===== src/rtl/neck_seq_if.sv =====
// neck_seq_if: start/done handshake bundle between the sequencer and the
// ADC, Kalman filter, differentiators and neck judge.
interface neck_seq_if;
  logic adc_start;
  logic adc_done;
  logic kalman_start;
  logic filter_done;
  logic dif_start;
  logic first_done;
  logic second_done;
  logic third_done;
  logic judge_start;
  logic judge_done;
  logic judge_neck;

  // sequencer side: issues starts, collects dones and the verdict
  modport master (
    output adc_start, kalman_start, dif_start, judge_start,
    input  adc_done, filter_done, first_done, second_done, third_done,
    input  judge_done, judge_neck
  );

  // pipeline side: consumes starts, answers with dones
  modport slave (
    input  adc_start, kalman_start, dif_start, judge_start,
    output adc_done, filter_done, first_done, second_done, third_done,
    output judge_done, judge_neck
  );
endinterface


===== src/rtl/neck_seq_ctrl.sv =====
// neck_seq_ctrl: fixed-rate sequencer for ADC -> Kalman -> differentiators ->
// neck judge, with per-stage timeout supervision, overrun detection and a
// registered necking verdict.
// Optional macro NECK_LOCKOUT_EN: a rising verdict holds necking_out high for
// LOCKOUT cycles, ignoring later verdicts until the hold expires.
module neck_seq_ctrl #(
  parameter int SAMPLE_DIV = 1000,
  parameter int TIMEOUT    = 255,
  parameter int LOCKOUT    = 50000
) (
  input  logic        clk,
  input  logic        rst_n,
  input  logic        en_run,
  neck_seq_if.master  seq,
  output logic        necking_out,
  output logic        busy,
  output logic        timeout_err,
  output logic        overrun_err,
  output logic [7:0]  err_cnt,
  output logic [15:0] sample_cnt
);

  typedef enum logic [2:0] {
    S_IDLE, S_WAIT, S_ADC, S_FILT, S_DIF, S_JUDGE
  } state_t;

  state_t      state_q;
  logic [15:0] tick_q, tick_d;
  logic [7:0]  tmo_q;
  logic [2:0]  mask_q, mask_d;
  logic        tick, stage_done, tmo_fire, ovr_fire, verdict;
  logic [8:0]  err_sum;
  logic [7:0]  err_d;

  assign tick   = en_run && (tick_q == 16'(SAMPLE_DIV - 1));
  assign tick_d = !en_run ? 16'd0 : (tick ? 16'd0 : tick_q + 16'd1);
  assign busy   = state_q inside {S_ADC, S_FILT, S_DIF, S_JUDGE};
  // flags may land together or spread over several cycles
  assign mask_d = mask_q | {seq.third_done, seq.second_done, seq.first_done};

  // awaited done for the current wait state; other states ignore all flags
  always_comb begin
    stage_done = 1'b0;
    unique case (state_q)
      S_ADC:   stage_done = seq.adc_done;
      S_FILT:  stage_done = seq.filter_done;
      S_DIF:   stage_done = &mask_d;
      S_JUDGE: stage_done = seq.judge_done;
      default: stage_done = 1'b0;
    endcase
  end

  // a done arriving in the last allowed cycle still wins over the timeout
  assign tmo_fire = busy && !stage_done && (tmo_q == 8'(TIMEOUT - 1));
  assign ovr_fire = busy && tick;
  assign verdict  = (state_q == S_JUDGE) && seq.judge_done;
  assign err_sum  = {1'b0, err_cnt} + 9'(tmo_fire) + 9'(ovr_fire);
  assign err_d    = err_sum[8] ? 8'hFF : err_sum[7:0];

  // sample-period divider, parked at zero while not running
  always_ff @(posedge clk or negedge rst_n) begin
    if (!rst_n) tick_q <= '0;
    else        tick_q <= tick_d;
  end

  // sequencing FSM with registered start pulses, error flags and counters
  always_ff @(posedge clk or negedge rst_n) begin
    if (!rst_n) begin
      state_q          <= S_IDLE;
      tmo_q            <= '0;
      mask_q           <= '0;
      seq.adc_start    <= 1'b0;
      seq.kalman_start <= 1'b0;
      seq.dif_start    <= 1'b0;
      seq.judge_start  <= 1'b0;
      timeout_err      <= 1'b0;
      overrun_err      <= 1'b0;
      err_cnt          <= '0;
      sample_cnt       <= '0;
    end else begin
      seq.adc_start    <= 1'b0;
      seq.kalman_start <= 1'b0;
      seq.dif_start    <= 1'b0;
      seq.judge_start  <= 1'b0;
      timeout_err      <= tmo_fire;
      overrun_err      <= ovr_fire;
      err_cnt          <= err_d;
      tmo_q            <= busy ? tmo_q + 8'd1 : 8'd0;
      mask_q           <= (state_q == S_DIF) ? mask_d : 3'd0;
      unique case (state_q)
        S_IDLE: if (en_run) state_q <= S_WAIT;
        S_WAIT: begin
          if (!en_run) state_q <= S_IDLE;
          else if (tick) begin
            state_q       <= S_ADC;
            seq.adc_start <= 1'b1;
          end
        end
        S_ADC: if (seq.adc_done) begin
          state_q          <= S_FILT;
          seq.kalman_start <= 1'b1;
          tmo_q            <= '0;
        end
        S_FILT: if (seq.filter_done) begin
          state_q       <= S_DIF;
          seq.dif_start <= 1'b1;
          tmo_q         <= '0;
        end
        S_DIF: if (&mask_d) begin
          state_q         <= S_JUDGE;
          seq.judge_start <= 1'b1;
          tmo_q           <= '0;
          mask_q          <= '0;
        end
        S_JUDGE: if (seq.judge_done) begin
          state_q    <= en_run ? S_WAIT : S_IDLE;
          sample_cnt <= sample_cnt + 16'd1;
          tmo_q      <= '0;
        end
        default: state_q <= S_IDLE;
      endcase
      // abandon the sequence; a run-enable drop parks the FSM in IDLE
      if (tmo_fire) begin
        state_q <= en_run ? S_WAIT : S_IDLE;
        tmo_q   <= '0;
        mask_q  <= '0;
      end
    end
  end

`ifdef NECK_LOCKOUT_EN
  localparam int HOLD_W = $clog2(LOCKOUT + 1);
  logic [HOLD_W-1:0] hold_q;

  // verdict register; a 0->1 verdict opens a hold window that masks verdicts
  always_ff @(posedge clk or negedge rst_n) begin
    if (!rst_n) begin
      necking_out <= 1'b0;
      hold_q      <= '0;
    end else begin
      if (hold_q != '0) hold_q <= hold_q - HOLD_W'(1);
      if (verdict && hold_q == '0) begin
        necking_out <= seq.judge_neck;
        if (seq.judge_neck && !necking_out) hold_q <= HOLD_W'(LOCKOUT);
      end
    end
  end
`else
  logic unused_lockout;
  assign unused_lockout = (LOCKOUT == 0);

  // verdict register: follows every judge verdict, persists otherwise
  always_ff @(posedge clk or negedge rst_n) begin
    if (!rst_n)       necking_out <= 1'b0;
    else if (verdict) necking_out <= seq.judge_neck;
  end
`endif

endmodule


===== src/flat_wrapper.sv =====
// flat-port wrapper written by rule: the top's interface ports become plain ports
module neck_seq_ctrl_flat 
#(
  parameter int SAMPLE_DIV = 1000,
  parameter int TIMEOUT    = 255,
  parameter int LOCKOUT    = 50000
)
  (clk, rst_n, en_run, necking_out, busy, timeout_err, overrun_err, err_cnt, sample_cnt, seq_adc_start, seq_kalman_start, seq_dif_start, seq_judge_start, seq_adc_done, seq_filter_done, seq_first_done, seq_second_done, seq_third_done, seq_judge_done, seq_judge_neck);
  neck_seq_if seq_i ();
  input  logic clk;
  input  logic rst_n;
  input  logic en_run;
  output logic necking_out;
  output logic busy;
  output logic timeout_err;
  output logic overrun_err;
  output logic [7:0] err_cnt;
  output logic [15:0] sample_cnt;
  output wire logic [$bits(seq_i.adc_start)-1:0] seq_adc_start;
  output wire logic [$bits(seq_i.kalman_start)-1:0] seq_kalman_start;
  output wire logic [$bits(seq_i.dif_start)-1:0] seq_dif_start;
  output wire logic [$bits(seq_i.judge_start)-1:0] seq_judge_start;
  input wire logic [$bits(seq_i.adc_done)-1:0] seq_adc_done;
  input wire logic [$bits(seq_i.filter_done)-1:0] seq_filter_done;
  input wire logic [$bits(seq_i.first_done)-1:0] seq_first_done;
  input wire logic [$bits(seq_i.second_done)-1:0] seq_second_done;
  input wire logic [$bits(seq_i.third_done)-1:0] seq_third_done;
  input wire logic [$bits(seq_i.judge_done)-1:0] seq_judge_done;
  input wire logic [$bits(seq_i.judge_neck)-1:0] seq_judge_neck;
  assign seq_adc_start = seq_i.adc_start;
  assign seq_kalman_start = seq_i.kalman_start;
  assign seq_dif_start = seq_i.dif_start;
  assign seq_judge_start = seq_i.judge_start;
  assign seq_i.adc_done = seq_adc_done;
  assign seq_i.filter_done = seq_filter_done;
  assign seq_i.first_done = seq_first_done;
  assign seq_i.second_done = seq_second_done;
  assign seq_i.third_done = seq_third_done;
  assign seq_i.judge_done = seq_judge_done;
  assign seq_i.judge_neck = seq_judge_neck;
  neck_seq_ctrl #(.SAMPLE_DIV(SAMPLE_DIV), .TIMEOUT(TIMEOUT), .LOCKOUT(LOCKOUT)) u_core (.clk(clk), .rst_n(rst_n), .en_run(en_run), .seq(seq_i), .necking_out(necking_out), .busy(busy), .timeout_err(timeout_err), .overrun_err(overrun_err), .err_cnt(err_cnt), .sample_cnt(sample_cnt));
endmodule

===== config.mk =====
export PLATFORM = ihp-sg13g2
export DESIGN_NAME = neck_seq_ctrl_flat
export DESIGN_NICKNAME = d
export VERILOG_FILES = /design/src/rtl/neck_seq_if.sv /design/src/rtl/neck_seq_ctrl.sv /design/src/flat_wrapper.sv
export SDC_FILE = /design/constraint.sdc
export NUM_CORES = 1
export LEC_CHECK = 0
export ABC_AREA = 1
export BUFFER_PORTS_ARGS = -buffer_cell sg13g2_buf_2
export CORE_ASPECT_RATIO = 2
export CORE_MARGIN = 25
export CORE_UTILIZATION = 38
export CTS_CLUSTER_DIAMETER = 30
export DETAILED_ROUTE_END_ITERATION = 8
export GPL_ROUTABILITY_DRIVEN = 0
export SYNTH_ARGS = -nofsm -noshare
export SYNTH_HDL_FRONTEND = slang
export SYNTH_SLANG_ARGS = --single-unit

===== constraint.sdc =====
create_clock -name clk -period 2 [get_ports clk]
set_input_delay 0.1 -clock clk [delete_from_list [all_inputs] [get_ports clk]]
set_output_delay 0.1 -clock clk [all_outputs]
set_load 0.005 [all_outputs]

===== ihp-sg13g2_excerpts/config.mk =====
# From ihp-sg13g2/config.mk (excerpt)
# A value set with ?= is a default, which the design's own settings replace.
export DONT_USE_CELLS += \
sg13g2_lgcp_1 \
sg13g2_sighold \
sg13g2_slgcp_1 \
sg13g2_dfrbp_2
export CORE_MARGIN ?= 17.5
export PLACE_DENSITY ?= 0.65
export MIN_ROUTING_LAYER    ?= Metal2
export MAX_ROUTING_LAYER    ?= Metal5

===== ihp-sg13g2_excerpts/tech.lef =====
# From ihp-sg13g2/lef/sg13g2_tech.lef (excerpt)
LAYER Metal1
  TYPE ROUTING ;
  DIRECTION HORIZONTAL ;
  PITCH 0.42 ;
  WIDTH 0.16 ;
END Metal1
LAYER Metal2
  TYPE ROUTING ;
  DIRECTION VERTICAL ;
  PITCH 0.48 ;
  WIDTH 0.20 ;
END Metal2
LAYER Metal3
  TYPE ROUTING ;
  DIRECTION HORIZONTAL ;
  PITCH 0.42 ;
  WIDTH 0.20 ;
END Metal3
LAYER Metal4
  TYPE ROUTING ;
  DIRECTION VERTICAL ;
  PITCH 0.48 ;
  WIDTH 0.20 ;
END Metal4
LAYER Metal5
  TYPE ROUTING ;
  DIRECTION HORIZONTAL ;
  PITCH 0.42 ;
  WIDTH 0.20 ;
END Metal5
# From ihp-sg13g2/lef/sg13g2_stdcell.lef (excerpt)
SITE CoreSite
  CLASS CORE ;
  SIZE 0.48 BY 3.78 ;
END CoreSite

===== ihp-sg13g2_excerpts/setRC.tcl =====
# From ihp-sg13g2/setRC.tcl (excerpt)
# Resistance in kohm and capacitance in pF, per um of wire. Final timing uses extracted values instead.
set_layer_rc -layer Metal2 -resistance 2.53519E-03 -capacitance 1.69121E-04
set_layer_rc -layer Metal3 -resistance 1.54329E-03 -capacitance 1.82832E-04
set_layer_rc -layer Metal4 -resistance 6.31424E-04 -capacitance 1.66454E-04
set_layer_rc -layer Metal5 -resistance 6.84051E-04 -capacitance 8.57431E-05
set_wire_rc -signal -resistance 2.07259E-03 -capacitance 1.73072E-04
set_wire_rc -clock -resistance 2.48603E-03 -capacitance 1.44812E-04

===== ihp-sg13g2_excerpts/cells.lib =====
/* Excerpt of the cell library that the flow read, with its values unchanged. Cells: for some kinds
   of gate, the type with the most total area after synthesis (run 1). Some cells of the worst setup
   path after layout (run 1) are included. Delay tables are given for some arcs of that path.
   Everything else is left out. */
/* ihp-sg13g2/lib/sg13g2_stdcell_typ_1p20V_25C.lib */
library (sg13g2_stdcell_typ_1p20V_25C) {
  delay_model : table_lookup;
  capacitive_load_unit (1,pf);
  leakage_power_unit : "1pW";
  time_unit : "1ns";
  voltage_unit : "1V";
  nom_temperature : 25;
  nom_voltage : 1.2;
  operating_conditions (sg13g2_stdcell_typ_1p20V_25C) {
    process : 1;
    temperature : 25;
    voltage : 1.2;
  }
  lu_table_template (TIMING_DELAY_7x7ds1) {
    variable_1 : input_net_transition;
    variable_2 : total_output_net_capacitance;
  }
  cell (sg13g2_dfrbpq_1) {
    area : 48.9888;
    cell_leakage_power : 510.516;
    pin (Q) {
      direction : "output";
      function : "IQ";
    }
    pin (CLK) {
      direction : "input";
      capacitance : 0.00276968;
    }
    pin (D) {
      direction : "input";
      capacitance : 0.00141962;
    }
    pin (RESET_B) {
      direction : "input";
      capacitance : 0.00508666;
    }
    ff (IQ,IQN) {
      clear : "RESET_B'";
      clocked_on : "CLK";
      next_state : "D";
    }
  }
  cell (sg13g2_nand2_1) {
    area : 7.2576;
    cell_leakage_power : 81.2456;
    pin (Y) {
      direction : "output";
      function : "!(A*B)";
    }
    pin (A) {
      direction : "input";
      capacitance : 0.00288593;
    }
    pin (B) {
      direction : "input";
      capacitance : 0.00297812;
    }
  }
  cell (sg13g2_nand3_1) {
    area : 9.072;
    pin (Y) {
      direction : "output";
      function : "!(A*B*C)";
      timing () {
        related_pin : "A";
        timing_sense : negative_unate;
        timing_type : combinational;
        cell_fall (TIMING_DELAY_7x7ds1) {
          index_1 ("0.0186, 0.0966, 0.174, 0.3294, 0.6408, 1.263, 2.5074");
          index_2 ("0.001, 0.0234, 0.039, 0.0648, 0.108, 0.18, 0.3");
          values ( \
            "0.0439296, 0.180243, 0.273306, 0.426913, 0.684112, 1.11264, 1.82685", \
            "0.0694206, 0.217081, 0.310674, 0.464647, 0.722055, 1.15111, 1.86538", \
            "0.0856332, 0.252329, 0.347774, 0.502035, 0.759518, 1.18809, 1.90242", \
            "0.108146, 0.311207, 0.416124, 0.575859, 0.834069, 1.2623, 1.97746", \
            "0.140848, 0.401689, 0.527262, 0.708536, 0.98259, 1.41476, 2.12781", \
            "0.187646, 0.531913, 0.692326, 0.915855, 1.23504, 1.70455, 2.43509", \
            "0.254861, 0.712685, 0.926169, 1.21319, 1.61689, 2.17871, 2.99382" \
          );
        }
      }
    }
    pin (A) {
      direction : "input";
      capacitance : 0.00287977;
    }
    pin (B) {
      direction : "input";
      capacitance : 0.00300949;
    }
    pin (C) {
      direction : "input";
      capacitance : 0.00297917;
    }
  }
  cell (sg13g2_nor2_1) {
    area : 7.2576;
    cell_leakage_power : 82.9235;
    pin (Y) {
      direction : "output";
      function : "!(A+B)";
    }
    pin (A) {
      direction : "input";
      capacitance : 0.00304068;
    }
    pin (B) {
      direction : "input";
      capacitance : 0.00291906;
    }
  }
  cell (sg13g2_nor2_2) {
    area : 10.8864;
    pin (Y) {
      direction : "output";
      function : "!(A+B)";
      timing () {
        related_pin : "B";
        timing_sense : negative_unate;
        timing_type : combinational;
        cell_fall (TIMING_DELAY_7x7ds1) {
          index_1 ("0.0186, 0.0966, 0.174, 0.3294, 0.6408, 1.263, 2.5074");
          index_2 ("0.001, 0.0234, 0.039, 0.0648, 0.108, 0.18, 0.3");
          values ( \
            "0.0197571, 0.0476104, 0.0650549, 0.0937577, 0.141823, 0.221673, 0.354802", \
            "0.0386333, 0.0870498, 0.10944, 0.141944, 0.191559, 0.271936, 0.405015", \
            "0.0485818, 0.112864, 0.141504, 0.180362, 0.23623, 0.320312, 0.454285", \
            "0.060578, 0.150354, 0.188545, 0.239802, 0.308881, 0.40617, 0.549165", \
            "0.0757694, 0.202549, 0.257308, 0.327136, 0.420615, 0.5438, 0.714947", \
            "0.0931214, 0.270547, 0.349765, 0.451501, 0.580804, 0.751288, 0.973879", \
            "0.108972, 0.352664, 0.46555, 0.612956, 0.803258, 1.04346, 1.35258" \
          );
        }
      }
    }
    pin (A) {
      direction : "input";
      capacitance : 0.00580332;
    }
    pin (B) {
      direction : "input";
      capacitance : 0.00560432;
    }
  }
}

# Use of the excerpt's cells after synthesis (run 1)
synth_cells_by_type:
  columns: ["cell", "count", "area_um2"]
  rows:
  - ["dfrbpq_1", 61, 2988.3]
  - ["nor2_1", 49, 355.6]
  - ["nand2_1", 38, 275.8]
  - ["nand3_1", 14, 127.0]
  - ["nor2_2", 4, 43.5]
  - ["types not in the excerpt (22)", 142, 1377.1]
  - ["total", 308, 5167.4]

# Worst setup path after layout (run 1), arc by arc
# Loads are pin plus wire capacitance. Wire resistance can move a delay away from a plain table lookup.
layout_launch:
  path_type: "reg2reg"
  launch_clk_at_ns: 0.2839
layout_arcs:
  columns: ["cell", "pins", "edges", "wire_delay_in_ns", "input_slew_ns", "load_pF", "arc_delay_ns", "out_arrival_ns"]
  rows:
  - ["dfrbpq_1", "CLK to Q", "rise to rise", 0.0000, 0.0262, 0.0410, 0.2740, 0.5579]
  - ["inv_4", "A to Y", "rise to fall", 0.0004, 0.1712, 0.0099, 0.0503, 0.6085]
  - ["nand2_2", "A to Y", "fall to rise", 0.0000, 0.0362, 0.0227, 0.0584, 0.6669]
  - ["nor2_2", "B to Y", "rise to fall", 0.0002, 0.0696, 0.0094, 0.0475, 0.7146]
  - ["nand2_2", "A to Y", "fall to rise", 0.0000, 0.0353, 0.0418, 0.0877, 0.8023]
  - ["nand3_1", "C to Y", "rise to fall", 0.0001, 0.0972, 0.0060, 0.1145, 0.9170]
  - ["nor2_2", "B to Y", "fall to rise", 0.0000, 0.0753, 0.0284, 0.1388, 1.0558]
  - ["a21oi_2", "A2 to Y", "rise to fall", 0.0004, 0.1343, 0.0180, 0.1195, 1.1757]
  - ["nor3_2", "C to Y", "fall to rise", 0.0002, 0.0790, 0.0238, 0.1696, 1.3454]
  - ["nand3_1", "A to Y", "rise to fall", 0.0003, 0.1817, 0.0071, 0.1326, 1.4783]
  - ["nor2_1", "B to Y", "fall to rise", 0.0001, 0.1037, 0.0035, 0.0757, 1.5540]
  - ["nand3_1", "A to Y", "rise to fall", 0.0000, 0.0621, 0.0235, 0.2016, 1.7556]
  - ["nand2_1", "A to Y", "fall to rise", 0.0001, 0.2105, 0.0028, 0.0665, 1.8221]
layout_capture:
  t_arrival_ns: 1.8222
  required_time_ns: 2.1662
  slack_ns: 0.3441

==> results.cfg, run 1 <==
[status]
status = complete, but fails checks
violations = max-fanout violations

[clocking]
numCtsBuffers = 17
post_cts_resized = 0
clk_latency_ns = 0.29
path_clk_slew_ns = 0.03
cts_sinks = 61
cts_setup_buffers = 0
cts_buffer_depth = 2
clockRootBuffer = buf_8
htree_levels = 4
cts_tree = done

[die]
start_util_pct = 39.0
dieArea_um2 = 28500
dieHeight_um = 215
fp.dieW_um = 132
n_tap_cell = 0
ios = 42
core_area_um2 = 13300
num_rows = 43

[power]
irDropWorstVdd_uv = 6620
power_leakage_nw = 465
power_density_nw_per_um2 = 575
fin_total_pwr_mw = 3.71

[timing]
drv_fanout = 1
tightest_slew_ns = 0.229
post-route-period-util_pct = 82.8
slew_headroom_pct = 90.9
hold_slack_ns = 0.00661
clock_skew_ns = 0.00864
fmax_mhz = 604
final_hold_viol_count = 0
setup_ws_ns = 0.344
slew_violations = 0
setup_tns_ns = 0
rsz0062_at_grt = no
min_period_ns = 1.66
final-setup-viol-count = 0

[routing]
vias = 2184
drt-pass1-iter-count = 4
wirelength_um = 8810
drc = 0
wl_per_cell_um = 23.0
ant_nets = 0
vias_per_cell = 5.69
drt_iter0_markers = 80

[worst_setup_path]
critPathKind = flip-flop to flip-flop
crit_required_ns = 2.17
start_kind = flip-flop
cp-end-kind = flip-flop
rr_startpoint = u_core.state_q[1]$_DFFE_PN0P_
r2r-end = u_core.err_cnt[5]$_DFF_PN0_
crit_arrival_ns = 1.82
cp_max_fo = 7
r2r_setup_slack_ns = 0.34
timing.reg2reg.worst_path_depth = 12

[placement]
placed_area_um2 = 5620
dp_cells = 360
port_buffers = 41
place_ws_ns = 0.355
dp_hpwl_um = 7020

[cells_and_area]
diodes = 0
fin_cells = 384
layout.nets = 393
drive_above_1_share_pct = 23.4
final_core_utilization_pct = 48.7
area_growth_pct = 24.9
stdcell_area_um2 = 6450

[global_route]
grt_max_degree = 17
grt_pass1_vias = 2291
track_usage_pct = 4.61
grt_pass1_wl_um = 14200
antenna_found_initial = 0
overflow = 0

[yosys]
ys.flop_type = dfrbpq_1
yosys_warnings = 1
yosysMostFrequentCell = dfrbpq_1
netlist_top_cells_count = 61 x dfrbpq_1, 49 x nor2_1, 38 x nand2_1
synth-seq-cells = 61
syn_inst = 308
synth_top_cell_area_share_pct = 57.8
synth_area_leader_cell = dfrbpq_1
syn-num-nets = 318
syn_area_um2 = 5170
yosys-top-cells-area = dfrbpq_1 58%, nor2_1 6.9%, nand2_1 5.3%, xnor2_1 3.9%, nor3_1 3.9%
syn-mean-instance-area_um2 = 16.8
synth_cell_types = 27
synth-seq-area-share_pct = 57.8

[worst_hold_path]
whs_endpoint = u_core.seq.kalman_start$_DFF_PN0_
hold_depth = 3
hold_path_class = input port to flip-flop
min-delay-start = seq_adc_done

[job]
maxCapViolCount = 0
[state kept, by name (all words and copies together) (netlist names), 3 cells and up]
register and cells:
u_core.tick_q 16, u_core.mask_q 3, u_core.err_cnt 8, u_core.tmo_q 8
u_core.state_q 3, u_core.sample_cnt 16
[layout make-up]
cell class,count,area (um^2)
Fill cell,782,6810
Sequential cell,61,2990
Multi-Input combinational cell,206,1940
Clock buffer,17,749
Timing Repair Buffer,56,521
Inverter,41,243
Clock inverter,3,16.3
[repair_timing]
item,4_1_cts,5_1_grt
hold buffers,4,0
endpoints found under the hold margin,4,0
setup endpoints to repair,0,0
[critical path, cell delays in order (launching register included)]
cell and delay, ns:
dfrbpq_1 0.27, inv_4 0.05, nand2_2 0.06, nor2_2 0.05, nand2_2 0.09, nand3_1 0.11, nor2_2 0.14, a21oi_2 0.12
nor3_2 0.17, nand3_1 0.13, nor2_1 0.08, nand3_1 0.20, nand2_1 0.07
[worst max path at each step]
stage / start / end / slack, ns
6_report: u_core.state_q[1]$_DFFE_PN0P_ / u_core.err_cnt[5]$_DFF_PN0_ / 0.34
5_1_grt: u_core.state_q[1]$_DFFE_PN0P_ / u_core.err_cnt[5]$_DFF_PN0_ / 0.21
4_1_cts: u_core.state_q[1]$_DFFE_PN0P_ / u_core.err_cnt[5]$_DFF_PN0_ / 0.38
3_5_place_dp: u_core.state_q[1]$_DFFE_PN0P_ / u_core.err_cnt[4]$_DFF_PN0_ / 0.36
3_3_place_gp: u_core.state_q[1]$_DFFE_PN0P_ / u_core.err_cnt[5]$_DFF_PN0_ / 0.41
2_1_floorplan: u_core.state_q[1]$_DFFE_PN0P_ / u_core.sample_cnt[13]$_DFFE_PN0P_ / 0.57
[placed cells by master, fill, tap and decap left out, drive strengths merged]
cell,netlist,routed
a21o,1,1
a21oi,7,7
a221oi,1,1
and2,1,1
and3,1,1
buf,0,69
dfrbpq,61,61
dlygate4sd3,0,4
inv,41,44
mux2,1,1
nand2,50,50
nand2b,4,4
nand3,14,14
nand3b,1,1
nand4,4,4
nor2,53,53
nor2b,11,11
nor3,26,26
nor4,3,3
o21ai,8,8
xnor2,14,14
xor2,6,6
[power breakdown]
| group | switching, mW | total, mW | internal, mW |
|---|---|---|---|
| registers | 0.0579 | 1.81 | 1.75 |
| logic | 0.166 | 0.276 | 0.110 |
| clock network | 0.430 | 1.63 | 1.20 |
| total | 0.654 | 3.71 | 3.06 |
[layer usage]
layer / wire, um / GRT usage, % / up-vias / share of wire [%]
Metal2: 4850 / 12.3 / 952 / 55
Metal3: 3640 / 6.65 / 47 / 41
Metal1: - / - / 1183 / -
Metal5: 3 / 0 / - / 0.034
Metal4: 319 / 0.181 / 2 / 3.6
[logic make-up after synthesis]
family | share of synthesized area, %
AOI/OAI and AO/OA | 3.27
xor gates and xnor gates | 5.62
buffers and inverters | 4.71
DFF | 57.8
muxes | 0.351
and+or+nand+nor | 28.2
Note: power is estimated with default switching activity, not from simulation.
==> inputs of run 2 (changes only) <==
--- a/config.mk
+++ b/config.mk
@@ -5,7 +5,7 @@
 export SDC_FILE = /design/constraint.sdc
 export NUM_CORES = 1
 export LEC_CHECK = 0
-export ABC_AREA = 1
+export ABC_AREA = 0
 export BUFFER_PORTS_ARGS = -buffer_cell sg13g2_buf_2
 export CORE_ASPECT_RATIO = 2
 export CORE_MARGIN = 25
==> constraint.sdc (replaced) <==
create_clock -name clk -period 1.4 [get_ports clk]
set_input_delay 0.07 -clock clk [delete_from_list [all_inputs] [get_ports clk]]
set_output_delay 0.07 -clock clk [all_outputs]
set_load 0.005 [all_outputs]
==> results.cfg, run 2 <==
[status]
status = complete, but fails checks
violations = max-fanout violations

[power]
irDropWorstVdd_uv = 5130
power_density_nw_per_um2 = 713
power_leakage_nw = 458

[cells_and_area]
multi_input_comb_area_um2 = 2110
layout_common_cells = 57 x dfrbpq_1, 44 x buf_2, 42 x buf_1
drive_above_1_share_pct = 21.0
diodes = 0
layout_commonest_cell = dfrbpq_1
regArea_um2 = 3000
layout.nets = 385
fillers = 758
stdcell_area_um2 = 6700
area_growth_pct = 28.9
final_core_utilization_pct = 50.2
top_regs = u_core.sample_cnt (16), u_core.tick_q (16)

[clocking]
cts_tree = done
path_clk_slew_ns = 0.03
numCtsBuffers = 17
cts_buffer_depth = 2
cts_sinks = 61
clk_latency_ns = 0.29
clockRootBuffer = buf_8
htree_levels = 4

[global_route]
grt_util_metal3_pct = 6.38
grt_busiest_layer = Metal2
track_usage_pct = 4.78
grt_max_degree = 17
antenna_found_initial = 0
overflow = 0
grt_pass1_vias = 2278
metal2_usage_pct = 13.6
grt_pass1_wl_um = 14600
gr-usage-metal4_pct = 0

[worst_setup_path]
r2r-end = u_core.err_cnt[5]$_DFF_PN0_
rr_startpoint = u_core.state_q[1]$_DFFE_PN0P_
cp_max_fo = 6
cp-end-kind = flip-flop
crit_required_ns = 1.57
critPathKind = flip-flop to flip-flop
timing.reg2reg.worst_path_depth = 8
crit_arrival_ns = 1.54
start_kind = flip-flop
r2r_setup_slack_ns = 0.03

[yosys]
synth-seq-cells = 61
syn-mean-instance-area_um2 = 19.2
synth_area_leader_cell = dfrbpq_1
ys.flop_type = dfrbpq_1
syn_inst = 270
yosys-top-cells-area = dfrbpq_1 58%, xnor2_1 5.9%, xor2_1 5.0%, nor2_1 4.5%, nand2_1 3.4%
syn-num-nets = 280
synth-seq-area-share_pct = 57.5
yosys_warnings = 1
syn_area_um2 = 5200
synth_top_cell_area_share_pct = 57.5
yosysMostFrequentCell = dfrbpq_1
synth_cell_types = 33
netlist_top_cells_count = 61 x dfrbpq_1, 32 x nor2_1, 24 x nand2_1

[placement]
dp_hpwl_um = 7340
port_buffers = 41
placed_area_um2 = 5800

[timing]
slew_headroom_pct = 90.6
slew_violations = 0
final_hold_viol_count = 0
tightest_slew_ns = 0.235
setup_tns_ns = 0
post-route-period-util_pct = 98.0
clock_skew_ns = 0.00629
rsz0062_at_grt = yes
fmax_mhz = 729
hold_slack_ns = 0.0289
drv_fanout = 1
min_period_ns = 1.37
final-setup-viol-count = 0

[routing]
metal4_wirelength_um = 127
wl_per_cell_um = 25.0
drt-pass1-iter-count = 4
ant_nets = 0
vias = 2166
wl_metal2_um = 5750
vias_per_cell = 5.76
drt_iter0_markers = 123
wirelength_um = 9390
drc = 0
wl_metal3_um = 3510

[die]
start_util_pct = 39.0
fp.dieW_um = 133
core_area_um2 = 13300
dieHeight_um = 215
dieArea_um2 = 28600
ios = 42
n_tap_cell = 0
num_rows = 43

[worst_hold_path]
hold_path_class = input port to asynchronous set/reset pin

[job]
maxCapViolCount = 0
==> run 2: critical path: stages (launching register included) <==
cell and delay, ns:
dfrbpq_2 0.20, nor2b_2 0.13, nand3_1 0.13, a221oi_1 0.15, buf_2 0.14, a21oi_2 0.10, buf_4 0.11, nor4_2 0.11
mux2_1 0.19
==> run 2: report_power, final <==
group	switching [mW]	total, mW	internal [mW]
sequential	0.00617	2.37	2.37
clock	0.618	2.33	1.71
combinational	0.0460	0.0769	0.0309
total	0.670	4.78	4.11
==> run 2: repair_timing <==
| item | 4_1_cts | 5_1_grt |
|---|---|---|
| setup buffers | 0 | 5 |
| setup endpoints to repair | 0 | 11 |
| endpoints found under the hold margin | 3 | 1 |
| resized for setup | 0 | 6 |
| hold buffers | 3 | 1 |
==> run 2: worst max path at each step <==
stage                                             start  depth (start not counted)                          end  slack, ns
after floorplan           u_core.state_q[1]$_DFFE_PN0P_                          8  u_core.err_cnt[6]$_DFF_PN0_       0.05
after global placement    u_core.state_q[0]$_DFFE_PN0P_                          7  u_core.err_cnt[6]$_DFF_PN0_       0.05
after detailed placement      u_core.tmo_q[3]$_DFF_PN0_                          7  u_core.err_cnt[6]$_DFF_PN0_       0.03
after CTS                     u_core.tmo_q[3]$_DFF_PN0_                          7  u_core.err_cnt[6]$_DFF_PN0_       0.01
after global routing      u_core.state_q[1]$_DFFE_PN0P_                          8  u_core.err_cnt[5]$_DFF_PN0_      -0.08
final                     u_core.state_q[1]$_DFFE_PN0P_                          8  u_core.err_cnt[5]$_DFF_PN0_       0.03
==> run 2: cell type report <==
class / count / area share, %
clock inverters: 3 / 0.244
repair buffers: 91 / 11.7
clock buffers: 17 / 11.2
flip-flops and latches: 61 / 44.7
inverters: 8 / 0.650
multi-input cells: 196 / 31.5
==> run 2: metal layers <==
| layer | vias up | share of wire (%) |
|---|---|---|
| Metal5 | - | 0 |
| Metal4 | 0 | 1.4 |
| Metal3 | 21 | 37 |
| Metal2 | 972 | 61 |
| Metal1 | 1173 | - |
==> run 2: logic make-up (layout without fill, tap and decap cells) <==
kind of cell	after synthesis	count (layout)	synth area share, %
DFF	61	61	57.5
and+or+nand+nor	138	138	24.8
buffers and inverters	13	119	2.13
AOI/OAI and AO/OA	13	13	2.55
xor gates and xnor gates	39	39	10.9
muxes	6	6	2.09
==> run 2: metrics by stage <==
step | worst slack (ns) | instances | total power, mW
after floorplan | 0.0461 | 270 | 2.41
after global placement | 0.0511 | 347 | 2.46
after detailed placement | 0.0265 | 347 | 2.46
after CTS | 0.0124 | 370 | 4.81
after global routing | -0.0811 | 376 | 4.90
final | 0.0282 | 376 | 4.78
==> inputs of run 3 (changes only) <==
--- a/config.mk
+++ b/config.mk
@@ -6,12 +6,13 @@
 export NUM_CORES = 1
 export LEC_CHECK = 0
 export ABC_AREA = 0
-export BUFFER_PORTS_ARGS = -buffer_cell sg13g2_buf_2
+export CAP_MARGIN = 30
 export CORE_ASPECT_RATIO = 2
 export CORE_MARGIN = 25
 export CORE_UTILIZATION = 38
 export CTS_CLUSTER_DIAMETER = 30
 export DETAILED_ROUTE_END_ITERATION = 8
+export DONT_BUFFER_PORTS = 1
 export GPL_ROUTABILITY_DRIVEN = 0
 export SYNTH_ARGS = -nofsm -noshare
 export SYNTH_HDL_FRONTEND = slang
==> results.cfg, run 3 (synthesis gave the netlist of run 2 again) <==
[power]
internal_power_mw = 4.12
fin_total_pwr_mw = 4.79
power_leakage_nw = 470
p_clk_share_pct = 48.8
switching_share_pct = 14.1
combPwrFrac_pct = 1.7
power_switching_mw = 0.676
irDropWorstVdd_uv = 22500
seq_power_share_pct = 49.4
power_density_nw_per_um2 = 740

[routing]
drt_iter0_markers = 81
vias_per_cell = 5.96
vias = 2015
drt-pass1-iter-count = 4
wirelength_um = 8990
drc = 0
wl_metal2_um = 5480
ant_nets = 0
metal4_wirelength_um = 62
wl_metal3_um = 3450
wl_per_cell_um = 26.6

[global_route]
metal2_usage_pct = 12.8
track_usage_pct = 4.55
grt_pass1_wl_um = 14100
gr-usage-metal4_pct = 0
grt_max_degree = 62
antenna_found_initial = 0
grt_busiest_layer = Metal2
overflow = 0
grt_pass1_vias = 2118
grt_util_metal3_pct = 6.18

[timing]
post-route-period-util_pct = 98.8
slew_headroom_pct = 89.8
slew_violations = 0
final-setup-viol-count = 0
tightest_slew_ns = 0.257
drv_fanout = 2
min_period_ns = 1.38
fmax_mhz = 723
hold_slack_ns = 0.0348
setup_tns_ns = 0
rsz0062_at_grt = yes
clock_skew_ns = 0.00688
final_hold_viol_count = 0

[worst_setup_path]
crit_arrival_ns = 1.56
start_kind = flip-flop
timing.reg2reg.worst_path_depth = 7
crit_buf_inv = 1
crit_required_ns = 1.57
cp-end-kind = flip-flop
r2r_setup_slack_ns = 0.02
cpPeakStageDelay_ns = 0.19
cp_max_fo = 7
critPathKind = flip-flop to flip-flop
crit_family = simple AND/OR/NAND/NOR gates
path_cells = and4_1 -> nand4_1 -> a221oi_1 -> buf_2 -> a21oi_2 -> nor4_2 -> mux2_1
crit_cells = 7
critPathSlowestCell = mux2_1

[cells_and_area]
layout_commonest_cell = dfrbpq_1
regArea_um2 = 2990
layout.nets = 347
drive_above_1_share_pct = 10.7
area_growth_pct = 24.7
diodes = 0
multi_input_comb_area_um2 = 2100
fillers = 764
layout_common_cells = 60 x dfrbpq_1, 32 x nor2_1, 32 x buf_1
fin_cells = 338
top_regs = u_core.sample_cnt (16), u_core.tick_q (16)

[worst_hold_path]
hold_path_class = input port to flip-flop
hold_depth = 4

[die]
fp.dieW_um = 133
start_util_pct = 39.0
num_rows = 43
core_area_um2 = 13300
n_tap_cell = 0
ios = 42
dieHeight_um = 215
dieArea_um2 = 28600

[placement]
port_buffers = 0
dp_hpwl_um = 6450
dp_cells = 297

[clocking]
htree_levels = 4
cts_tree = done
clockRootBuffer = buf_8
numCtsBuffers = 17
path_clk_slew_ns = 0.03
cts_sinks = 61
clk_latency_ns = 0.29
cts_buffer_depth = 2

[status]
status = complete, but fails checks
violations = max-fanout violations

[job]
maxCapViolCount = 0
-- run 3: changes by cell type in the layout (fill, tap and decap cells not counted) --
| cell | previous run | this run |
|---|---|---|
| dlygate4sd3_1 | 4 | 15 |
| nor3_1 | 7 | 8 |
| dfrbpq_1 | 57 | 60 |
| buf_16 | 16 | 17 |
| dfrbpq_2 | 4 | 1 |
| buf_2 | 44 | 4 |
| nor3_2 | 2 | 1 |
| buf_1 | 42 | 32 |
-- run 3: worst paths after layout --
| check | start | to |
|---|---|---|
| max in group asynchronous | rst_n | u_core.tmo_q[7]$_DFF_PN0_ |
| min in group asynchronous | rst_n | u_core.sample_cnt[6]$_DFFE_PN0P_ |
| worst min register to register | u_core.sample_cnt[15]$_DFFE_PN0P_ | u_core.sample_cnt[15]$_DFFE_PN0P_ |
| worst max-delay path | u_core.tmo_q[2]$_DFF_PN0_ | u_core.err_cnt[6]$_DFF_PN0_ |
| worst min-delay path | en_run | u_core.state_q[0]$_DFFE_PN0P_ |
| worst max register to register | u_core.tmo_q[2]$_DFF_PN0_ | u_core.err_cnt[6]$_DFF_PN0_ |
-- run 3: stage by stage --
step / worst slack, ns / area [um^2] / utilization [%]
floorplan: 0.0461 / 5200 / -
global placement: 0.0292 / 5370 / 40.2
detailed placement: 0.00972 / 5370 / 40.2
CTS: 0.00987 / 6370 / 47.7
global route: -0.0973 / 6480 / 48.6
finish: 0.0163 / 6480 / 48.6
-- run 3: per-layer routing --
| metal | share of wire [%] | up-vias |
|---|---|---|
| Metal1 | - | 1094 |
| Metal2 | 61 | 909 |
| Metal3 | 38 | 12 |
| Metal4 | 0.69 | 0 |
| Metal5 | 0 | - |
-- run 3: layout make-up --
cell class                 instances  share of cell area, %
multi-input combinational        196                   32.5
clock buffer                      17                   11.6
clock inverter                     3                  0.252
timing repair buffer              53                   8.85
sequential                        61                   46.2
inverter                           8                  0.672
-- run 3: worst reg2reg max path, delay by kind of cell, from the launching register on --
family,cells,stage delay [ns]
AO/OA/AOI/OAI,2,0.26
buffers and inverters,1,0.13
flip-flops,1,0.18
multiplexers,1,0.19
AND/OR/NAND/NOR,3,0.50
-- run 3: power groups by stage --
| stage | sequential [mW] | clock [mW] | combinational (mW) |
|---|---|---|---|
| CTS | 2.37 | 2.36 | 0.0543 |
| detailed placement | 2.39 | 0 | 0.0290 |
| global placement | 2.39 | 0 | 0.0283 |
| global route | 2.37 | 2.44 | 0.0901 |
| finish | 2.37 | 2.34 | 0.0828 |
| floorplan | 2.39 | 0 | 0.0237 |
-- run 3: what timing repair did --
item	in CTS	in global routing
hold buffers	14	2
hold endpoints to repair	79	61
setup buffers	0	5
endpoints found under the setup margin	1	21
gates resized for setup	1	4
pin swaps	0	4
